$ cat src/rtl/idex_fp.sv
// ID/EX pipeline register for the 16-bit datapath.
// Captures the decoded control fields, forward-PC flag, operands, immediate and
// source register numbers, and presents them to EX one cycle later. A flush
// clears only the control fields, which turns the slot into a bubble. The data
// fields still load so that forwarding compares see sane values.
// Optional feature: define IDEXFP_STALL_EN to add a stall input that holds all
// outputs. Reset and flush both override stall.
module idex_fp #(
    parameter int unsigned DATA_W = 16,
    parameter int unsigned REG_AW = 4
) (
    input  logic              clk,
    input  logic              reset,
    input  logic              FPC,
    input  logic              flush,
`ifdef IDEXFP_STALL_EN
    input  logic              stall,
`endif
    input  logic [1:0]        WB,
    input  logic [2:0]        M,
    input  logic [3:0]        EX,
    input  logic [DATA_W-1:0] op1,
    input  logic [DATA_W-1:0] op2,
    input  logic [DATA_W-1:0] imm_value,
    input  logic [REG_AW-1:0] readReg1,
    input  logic [REG_AW-1:0] readReg2,
    output logic              FPCreg,
    output logic [1:0]        WBreg,
    output logic [2:0]        Mreg,
    output logic [3:0]        EXreg,
    output logic [DATA_W-1:0] op1reg,
    output logic [DATA_W-1:0] op2reg,
    output logic [DATA_W-1:0] imm_valuereg,
    output logic [REG_AW-1:0] readReg1reg,
    output logic [REG_AW-1:0] readReg2reg
);

    logic hold;

`ifdef IDEXFP_STALL_EN
    assign hold = stall;
`else
    assign hold = 1'b0;
`endif

    // Pipeline register: reset > flush > stall > load.
    always_ff @(posedge clk) begin
        if (reset) begin
            FPCreg       <= 1'b0;
            WBreg        <= '0;
            Mreg         <= '0;
            EXreg        <= '0;
            op1reg       <= '0;
            op2reg       <= '0;
            imm_valuereg <= '0;
            readReg1reg  <= '0;
            readReg2reg  <= '0;
        end else if (flush) begin
            // Bubble: kill control, keep data flowing.
            FPCreg       <= 1'b0;
            WBreg        <= '0;
            Mreg         <= '0;
            EXreg        <= '0;
            op1reg       <= op1;
            op2reg       <= op2;
            imm_valuereg <= imm_value;
            readReg1reg  <= readReg1;
            readReg2reg  <= readReg2;
        end else if (!hold) begin
            FPCreg       <= FPC;
            WBreg        <= WB;
            Mreg         <= M;
            EXreg        <= EX;
            op1reg       <= op1;
            op2reg       <= op2;
            imm_valuereg <= imm_value;
            readReg1reg  <= readReg1;
            readReg2reg  <= readReg2;
        end
    end

endmodule

$ cat config.mk
export PLATFORM = ihp-sg13g2
export DESIGN_NAME = idex_fp
export DESIGN_NICKNAME = d
export VERILOG_FILES = /design/src/rtl/idex_fp.sv
export SDC_FILE = /design/constraint.sdc
export NUM_CORES = 1
export LEC_CHECK = 0
export BUFFER_PORTS_ARGS = -buffer_cell sg13g2_buf_2
export CORE_MARGIN = 24
export CORE_UTILIZATION = 48
export CTS_CLUSTER_DIAMETER = 50
export CTS_CLUSTER_SIZE = 5
export DETAILED_ROUTE_END_ITERATION = 7
export PLACE_DENSITY = 0.9
export SLEW_MARGIN = 5
export SYNTH_ARGS = -nofsm -noshare
export SYNTH_HDL_FRONTEND = slang
export SYNTH_SLANG_ARGS = --single-unit
$ cat constraint.sdc
create_clock -name clk -period 0.8 [get_ports clk]
set_input_delay 0.08 -clock clk [delete_from_list [all_inputs] [get_ports clk]]
set_output_delay 0.08 -clock clk [all_outputs]
set_load 0.005 [all_outputs]
Yosys cells after proc, flatten, opt, wreduce, memory -nomap -nowiden
Index checks and enable logic that the tools add are counted.
{"block": "word_totals", "out_inout_bits": 66, "word_cells": 10, "in_bits": 69, "regBits": 66}
{"block": "classes", "reduce_logical": 1}
{"operator": "$reduce_or A2 Y1", "count": 1}

Depth between registers and ports, before layout
Gate-level depths: netlist of the first run.
{"block": "logic_depth", "ltp_word": 1, "ltp_mapped": 3, "ltp_nobuf": 2}

Least setup slack after synthesis of the first run
OpenSTA, ideal clock, no wires.
{"block": "synth_path", "path_kind": "input-to-reg", "start": "in reset", "end": "reg EXreg[0]", "path_buffers": 0, "path_stages": 2, "t_arrival_ns": 0.296, "slack_ns": 0.387, "setup_time_ns": 0.117, "t_required_ns": 0.683, "path_cell_list": "nor2_2 -> and2_1"}
{"block": "synth_between", "elab_chain_cells": 1}
{"element": "start: declaration", "line_no": "13", "text": "input logic reset,"}
{"element": "$reduce_or A2 Y1 (no line)"}
{"element": "end signal: assignment", "line_no": "52", "text": "EXreg <= '0;"}
{"element": "end signal: assignment", "line_no": "63", "text": "EXreg <= '0;"}
{"element": "end signal: assignment", "line_no": "73", "text": "EXreg <= EX;"}
{"element": "end: declaration", "line_no": "30", "text": "output logic [3:0] EXreg,"}
Every way passes these cells.
A chain may end at the register's enable or synchronous reset.

Final worst setup path of the first run
{"block": "layout_path", "start": "in EX[3]", "end": "reg EXreg[3]"}
{"element": "start: declaration", "line_no": "21", "text": "input logic [3:0] EX,"}
No word-level cell between the ends.

==> results of run 1 <==
## Yosys cell counts (all sizes together)
library cell  count
buf               6
dfrbpq           66
nor2b            56
tiehi             1
and2             10
nor2              1
## power by group through the flow
stage / Sequential [mW] / Clock [mW] / Combinational (mW)
6_report: 4.65 / 2.54 / 0.650
5_1_grt: 4.65 / 2.72 / 0.697
4_1_cts: 4.65 / 2.53 / 0.614
3_5_place_dp: 4.68 / 0 / 0.401
3_3_place_gp: 4.68 / 0 / 0.391
2_1_floorplan: 4.69 / 0 / 0.151
## logic make-up after synthesis
| family | after synthesis |
|---|---|
| simple gates | 67 |
| flops | 66 |
| buf+inv | 6 |
| other cells | 1 |
## critical path, delay by kind of cell
family                 cells  cell delay, ns
buffers and inverters      3            0.83
AND/OR/NAND/NOR            1            0.07
## worst min path at each step
stage / startpoint / end / slack (ns) / depth (start not counted)
finish: reset / op1reg[15] / 0.06 / 3
global route: reset / op1reg[15] / 0.05 / 3
CTS: reset / op2reg[3] / 0.03 / 3
detailed placement: M[0] / Mreg[0] / 0.23 / 2
global placement: EX[2] / EXreg[2] / 0.23 / 2
floorplan: EX[0] / EXreg[0] / 0.17 / 1
## layout make-up
cell class / instances / area [um2] / share of cell area, %
multi-input cells: 67 / 610 / 8.43
tie cells: 66 / 479 / 6.62
repair buffers: 214 / 2440 / 33.8
flip-flops and latches: 66 / 3230 / 44.7
clock buffers: 17 / 392 / 5.42
clock inverters: 14 / 76.2 / 1.05
## metal layers
metal	global-route usage (%)	part of all wire (%)	vias up
Metal1	-	-	1011
Metal2	25.3	60	966
Metal3	12.2	38	36
Metal4	0.617	2.2	0
Metal5	0	0	-
## what timing repair did
action | CTS | global route
endpoints found under the hold margin | 66 | 1
setup endpoints to repair | 0 | 1
hold buffers | 70 | 1
gates resized for setup | 0 | 0
## registers in the layout, summed over array words and instances (netlist names)
register	count
EXreg	4
op2reg	16
WBreg	2
readReg2reg	4
imm_valuereg	16
op1reg	16
FPCreg	1
Mreg	3
readReg1reg	4
## through the flow
stage / util (%) / setup WS [ns]
floorplan: - / 0.387
global placement: 71.3 / 0.174
detailed placement: 71.3 / 0.149
CTS: 91.7 / 0.0602
global route: 91.7 / 0.0217
finish: 91.7 / 0.0192
==> impl_metrics.toml, run 1 <==
[setup_path]
cp-start-kind = "primary input"
startpoint = "EX[3]"
crit_end = "EXreg[3]"
crit_path_cell_trace = "dlygate4sd3_1, buf_2, and2_1, dlygate4sd3_1"
cp-end-kind = "flip-flop"
worst_path_max_delay_cell = "dlygate4sd3_1"
cp.required_ns = 1.00
cp_common_cell = "dlygate4sd3_1"
critPathMaxStageDelay_ns = 0.39
critical_path_class = "in2reg"
cp.arrival_ns = 0.98
cp_max_fo = 1

[power]
comb_power_share_pct = 8.3
peakVddDrop_v = 0.0136
p_int_mw = 6.59
power_switching_mw = 1.25
clkPwrFrac_pct = 32.4
p_leak_nw = 123
power.density_nw_per_um2 = 1080
swShare_pct = 15.9
sequentialPowerShare_pct = 59.3
p_total_mw = 7.84

[sta]
timing.fmax_mhz = 1280
tightest_slew_ns = 0.185
final-setup-viol-count = 0
finalHoldViolCount = 0
fanout_violations = 1
rsz0062_at_grt = "false"
slew_headroom_pct = 92.6
fin_crit_ns = 0.781
drv_slew = 0
setup-tns-final_ns = 0
fin_crit_sh_pct = 97.6
worst_hold_slack_ns = 0.0550

[min_path]
hp-class = "in2reg"

[yosys]
yosysTopAreaCell = "dfrbpq_1"
yosys-top-cells-area = "dfrbpq_1 (81%), nor2b_1 (13%), buf_8 (3.0%)"
yosysWarnings = 1
syn_inst = 140
syn-cell-area_um2 = 3980
synth_seq_cells = 66
synthSimpleGateAreaFrac_pct = 15.3
synth_mux_area_share_pct = 0
synth_xor_area_share_pct = 0
synth_cell_types = 7
synth_compound_area_share_pct = 0
synth_comb_area_leader = "simple AND/OR/NAND/NOR gates"
synth_area_per_cell_um2 = 28.4
yosysSeqAreaShare_pct = 81.3
synth.top_cell.area_share_pct = 81.3

[die]
top_level_ports = 135
die_w_um = 139
start_util_pct = 50.4
die_area_um2 = 19300
core-area_um2 = 7890
fp-row-count = 23
n_tap_cell = 0
fp.dieH_um = 139

[grt]
grt_max_degree = 17
grt_pass1_wl_mm = 18.1
grt_pass1_vias = 2154
antenna_found_initial = 0
grt_usage_pct = 9.12
grt-ovfl-total = 0

[final_layout]
fillers = 192
drive_gt1_share_pct = 35.1
design_area_um2 = 7230
area_growth_pct = 81.9
antennaDiodeCount = 0
final_cells = 444
nNetsFinal = 501
final_cell_mix = "buf_2 (137), dlygate4sd3_1 (70), dfrbpq_1 (66), tiehi (66), nor2b_1 (56)"
layout_commonest_cell = "buf_2"

[run]
cap_viol_max_count = 0

[run_status]
status = "complete, but fails checks"
violations = "max-fanout violations"

[routing]
wl_metal3_mm = 4.86
wl_metal2_mm = 7.77
routed-wl-metal4_um = 289
drt_iter0_drc = 146
viasPerCell = 4.53
wl_per_cell_um = 29.1
wirelength_mm = 12.9
drcViolationCount = 0
postRouteAntennaNets = 0
drtPass1Iterations = 4
num_vias = 2013

[cts]
cts_buffer_depth = 2
path_clk_slew_ns = 0.03
cts.htree.levels = 4
cts_tree = "built"
postCtsSetupBuffers = 0
numCtsBuffers = 17
clockRootBuffer = "buf_4"
cts_sinks = 66

[placement]
port_buffers = 134
gp_congestion = 0.574
placed_area_um2 = 5620
dpl.cell_count = 343
hpwl_mm = 8.03
No activity file was read; power rests on OpenSTA's default activity.
==> run 2, diff against run 1 <==
--- a/config.mk
+++ b/config.mk
@@ -6,7 +6,7 @@
 export NUM_CORES = 1
 export LEC_CHECK = 0
 export BUFFER_PORTS_ARGS = -buffer_cell sg13g2_buf_2
-export CORE_MARGIN = 24
+export CORE_MARGIN = 35
 export CORE_UTILIZATION = 48
 export CTS_CLUSTER_DIAMETER = 50
 export CTS_CLUSTER_SIZE = 5
==> run 2 against run 1 <==
The flow still finishes with violations (max-fanout violations); first-iteration DRC count decreased by 22%; clock-buffer cell count unchanged; sequential share of layout area increased by 0.16 points; routed wire length increased by 10%; utilization decreased by 0.32 points; cell area decreased by 0.35%; flip-flop and latch count unchanged; combinational power about the same; die area increased by 34%; via count decreased by 3.2%.
==> impl_metrics.toml, run 2 (synthesis gave the netlist of run 1 again) <==
[run_status]
status = "complete, but fails checks"
violations = "max-fanout violations"

[sta]
slew_headroom_pct = 92.6
rsz0062_at_grt = "false"
setup_ws_ns = 0.0383
finalHoldViolCount = 0
drv_slew = 0
timing.fmax_mhz = 1310
fin_crit_sh_pct = 95.2
fanout_violations = 1
tightest_slew_ns = 0.186
setup-tns-final_ns = 0
fin_crit_ns = 0.762
final-setup-viol-count = 0

[grt]
grt_pass1_vias = 2085
antenna_found_initial = 0
grt_pass1_wl_mm = 19.6
grt_max_degree = 17
grt_usage_pct = 7.47
grt-ovfl-total = 0

[routing]
num_vias = 1949
drcViolationCount = 0
drt_iter0_drc = 114
postRouteAntennaNets = 0
drtPass1Iterations = 4
viasPerCell = 4.39
wirelength_mm = 14.3
wl_per_cell_um = 32.1

[die]
top_level_ports = 135
start_util_pct = 50.4
fp.dieH_um = 161
die_area_um2 = 25900
fp-row-count = 23
core-area_um2 = 7890
die_w_um = 161
n_tap_cell = 0

[setup_path]
cp.required_ns = 1.01
cp.arrival_ns = 0.97
cp-start-kind = "primary input"
cp-end-kind = "flip-flop"
startpoint = "M[0]"
cp_max_fo = 1
critical_path_class = "in2reg"

[cts]
cts_sinks = 66
cts.htree.levels = 4
postCtsSetupBuffers = 0
cts_buffer_depth = 2
ctsResizeCount = 0
path_clk_slew_ns = 0.03
clockRootBuffer = "buf_4"
cts_tree = "built"
numCtsBuffers = 17

[placement]
gp_congestion = 0.564
port_buffers = 134
hpwl_mm = 9.13
dpl_worst_slack_ns = 0.143

[final_layout]
drive_gt1_share_pct = 34.9
nNetsFinal = 501
largestRegisters = "imm_valuereg: 16 flops, op1reg: 16 flops, op2reg: 16 flops"
final_cell_mix = "buf_2 (137), dlygate4sd3_1 (68), dfrbpq_1 (66), tiehi (66), nor2b_1 (56)"
layout_commonest_cell = "buf_2"
antennaDiodeCount = 0
fillers = 193
area_growth_pct = 81.2

[run]
cap_viol_max_count = 0

[min_path]
hp-class = "in2reg"
hold_start = "reset"

[power]
power.density_nw_per_um2 = 1090
peakVddDrop_v = 0.0145
p_leak_nw = 124
==> run 2: changes by cell type in the layout (fill, tap and decap cells not counted), sizes merged <==
cell         previous run  this run
dlygate4sd3            70        68
buf                   161       163
==> run 2: cell type report <==
| cell class | count | area [um2] | share of cell area [%] |
|---|---|---|---|
| sequential | 66 | 3230 | 44.9 |
| clock buffer | 17 | 392 | 5.44 |
| tie | 66 | 479 | 6.64 |
| multi-input combinational | 67 | 610 | 8.46 |
| timing repair buffer | 214 | 2420 | 33.6 |
| clock inverter | 14 | 76.2 | 1.06 |
==> run 2: metal layers <==
| layer | vias to the layer above | wire length (um) | GRT usage (%) |
|---|---|---|---|
| Metal3 | 28 | 5540 | 10.3 |
| Metal4 | 0 | 158 | 0 |
| Metal1 | 1015 | - | - |
| Metal5 | - | 0 | 0 |
| Metal2 | 906 | 8570 | 20.7 |
==> run 2: per-stage QoR <==
step / hold WS, ns / instances / instance area (um2) / util, % / power, mW
finish: 0.0124 / 444 / 7210 / 91.4 / 7.84
global route: 0.0104 / 444 / 7210 / 91.4 / 8.07
CTS: 0.00699 / 444 / 7210 / 91.4 / 7.79
detailed placement: 0.231 / 345 / 5630 / 71.4 / 5.09
global placement: 0.230 / 345 / 5630 / 71.4 / 5.08
floorplan: 0.167 / 205 / 4450 / - / 4.84
==> run 2: what timing repair did <==
action | CTS | global route
endpoints found under the setup margin | 0 | 0
hold buffers | 68 | 0
hold endpoints to repair | 66 | 0
==> run 2: path summary, 6_finish.rpt <==
check | to | slack (ns) | cells past startpoint
min | readReg2reg[2] | 0.01 | 3
max | Mreg[0] | 0.04 | 4
==> run 2: where the power goes <==
part,internal (mW),total [mW],switching (mW)
logic,0.413,0.649,0.236
registers,4.62,4.65,0.0285
clock network,1.56,2.54,0.985
total,6.59,7.84,1.25
==> run 2: critical path: stages <==
cell	delay (ns)
dlygate4sd3_1	0.37
buf_2	0.08
and2_1	0.07
dlygate4sd3_1	0.38
==> run 3, diff against run 2 <==
--- a/config.mk
+++ b/config.mk
@@ -6,6 +6,7 @@
 export NUM_CORES = 1
 export LEC_CHECK = 0
 export BUFFER_PORTS_ARGS = -buffer_cell sg13g2_buf_2
+export CORE_ASPECT_RATIO = 0.6
 export CORE_MARGIN = 35
 export CORE_UTILIZATION = 48
 export CTS_CLUSTER_DIAMETER = 50
==> constraint.sdc (replaced) <==
create_clock -name clk -period 0.9 [get_ports clk]
set_input_delay 0.09 -clock clk [delete_from_list [all_inputs] [get_ports clk]]
set_output_delay 0.09 -clock clk [all_outputs]
set_load 0.005 [all_outputs]
==> run 3 against run 2 <==
The flow still finishes with violations (max-fanout violations); via count rose by 17%; clock power fell by 8.7%; routed wire length rose by 22%; clock-buffer cell count did not move; die area rose by 1.6%; utilization rose by 5.0 points; critical path depth did not move.
==> impl_metrics.toml, run 3 (synthesis gave the netlist of run 1 again) <==
[run_status]
status = "complete, but fails checks"
violations = "max-fanout violations"

[sta]
finalHoldViolCount = 0
timing.fmax_mhz = 1250
slew_headroom_pct = 92.2
final-setup-viol-count = 0
drv_slew = 0
fin_crit_sh_pct = 89.0
fanout_violations = 1
rsz0062_at_grt = "false"
setup-tns-final_ns = 0
tightest_slew_ns = 0.195
fin_crit_ns = 0.801

[setup_path]
crit_end = "FPCreg"
cp-start-kind = "primary input"
cp-end-kind = "flip-flop"
critical_path_class = "in2reg"
cp.arrival_ns = 1.01
cp.required_ns = 1.11
cp_max_fo = 1
startpoint = "FPC"

[cts]
clockRootBuffer = "buf_4"
cts_sinks = 66
path_clk_slew_ns = 0.03
postCtsSetupBuffers = 0
hold_buffers = 72
numCtsBuffers = 17
cts_buffer_depth = 2
cts.htree.levels = 4
ctsResizeCount = 0
cts_tree = "built"

[routing]
drt_iter0_drc = 192
viasPerCell = 5.13
wirelength_mm = 17.4
wl_per_cell_um = 39.1
wl_metal3_mm = 7.53
routed-wl-metal4_um = 708
wl_metal2_mm = 9.20
drcViolationCount = 0
drtPass1Iterations = 4
postRouteAntennaNets = 0
num_vias = 2288

[die]
core-area_um2 = 7530
fp.dieH_um = 141
die_w_um = 188
n_tap_cell = 0
top_level_ports = 135
die_area_um2 = 26300
fp-row-count = 17
start_util_pct = 52.8

[min_path]
hp-class = "in2reg"
hold_start = "reset"

[power]
p_leak_nw = 115
power.density_nw_per_um2 = 976
p_int_mw = 5.86
comb_power_share_pct = 8.8
swShare_pct = 17.2
peakVddDrop_v = 0.00782
sequentialPowerShare_pct = 58.4
p_total_mw = 7.08
clkPwrFrac_pct = 32.7
power_switching_mw = 1.22

[placement]
gp_congestion = 0.591
hpwl_mm = 10.1
port_buffers = 134

[grt]
gr-max-usage-layer = "Metal2"
grt_use_metal2_pct = 21.7
grt_pass1_vias = 2423
antenna_found_initial = 0
grt_max_degree = 17
grt-ovfl-total = 0
grtUsagemetal3_pct = 13.5
grt_usage_pct = 8.69
metal4_usage_pct = 0.479
grt_pass1_wl_mm = 23.9

[final_layout]
largestRegisters = "imm_valuereg: 16 flops, op1reg: 16 flops, op2reg: 16 flops"
final_core_util_pct = 96.4
drive_gt1_share_pct = 34.3
final_cell_mix = "buf_2 (135), dlygate4sd3_1 (72), dfrbpq_1 (66), tiehi (66), nor2b_1 (56)"
layout_commonest_cell = "buf_2"
area_growth_pct = 82.4
antennaDiodeCount = 0
nNetsFinal = 503

[run]
cap_viol_max_count = 0
run 3: final cells by class:
class	instances	area, um2
clock inverter	14	76.2
timing repair buffer	216	2470
tie	66	479
clock buffer	17	392
sequential	66	3230
multi-input combinational	67	610
fill	88	270
run 3: layer usage:
| layer | up-vias | share of wire [%] |
|---|---|---|
| Metal1 | 1014 | - |
| Metal2 | 1178 | 53 |
| Metal3 | 94 | 43 |
| Metal4 | 2 | 4.1 |
| Metal5 | - | 0.011 |
run 3: worst min path at each step:
stage	cells past startpoint	end	slack, ns
after floorplan	1	EXreg[0]	0.18
after global placement	2	Mreg[0]	0.24
after detailed placement	2	WBreg[0]	0.24
after CTS	3	op2reg[9]	0.06
after global routing	4	EXreg[0]	0.08
final	3	op1reg[1]	0.10
run 3: worst max-delay path, stage by stage:
cell and delay (ns):
dlygate4sd3_1 0.36, buf_2 0.08, and2_1 0.08, dlygate4sd3_1 0.40
run 3: stage by stage:
step | setup WS [ns] | cells | hold WS [ns] | cell area, um2
after CTS | 0.121 | 446 | 0.0631 | 7260
after floorplan | 0.477 | 205 | 0.177 | 4450
after global routing | 0.104 | 446 | 0.0809 | 7260
after detailed placement | 0.168 | 343 | 0.241 | 5610
after global placement | 0.235 | 343 | 0.241 | 5610
final | 0.0990 | 446 | 0.102 | 7260
run 3: power by group through the flow:
stage	Clock [mW]	Combinational (mW)	Sequential, mW
floorplan	0	0.134	4.17
global placement	0	0.359	4.16
detailed placement	0	0.371	4.16
CTS	2.25	0.568	4.13
global route	2.43	0.662	4.14
finish	2.32	0.624	4.14
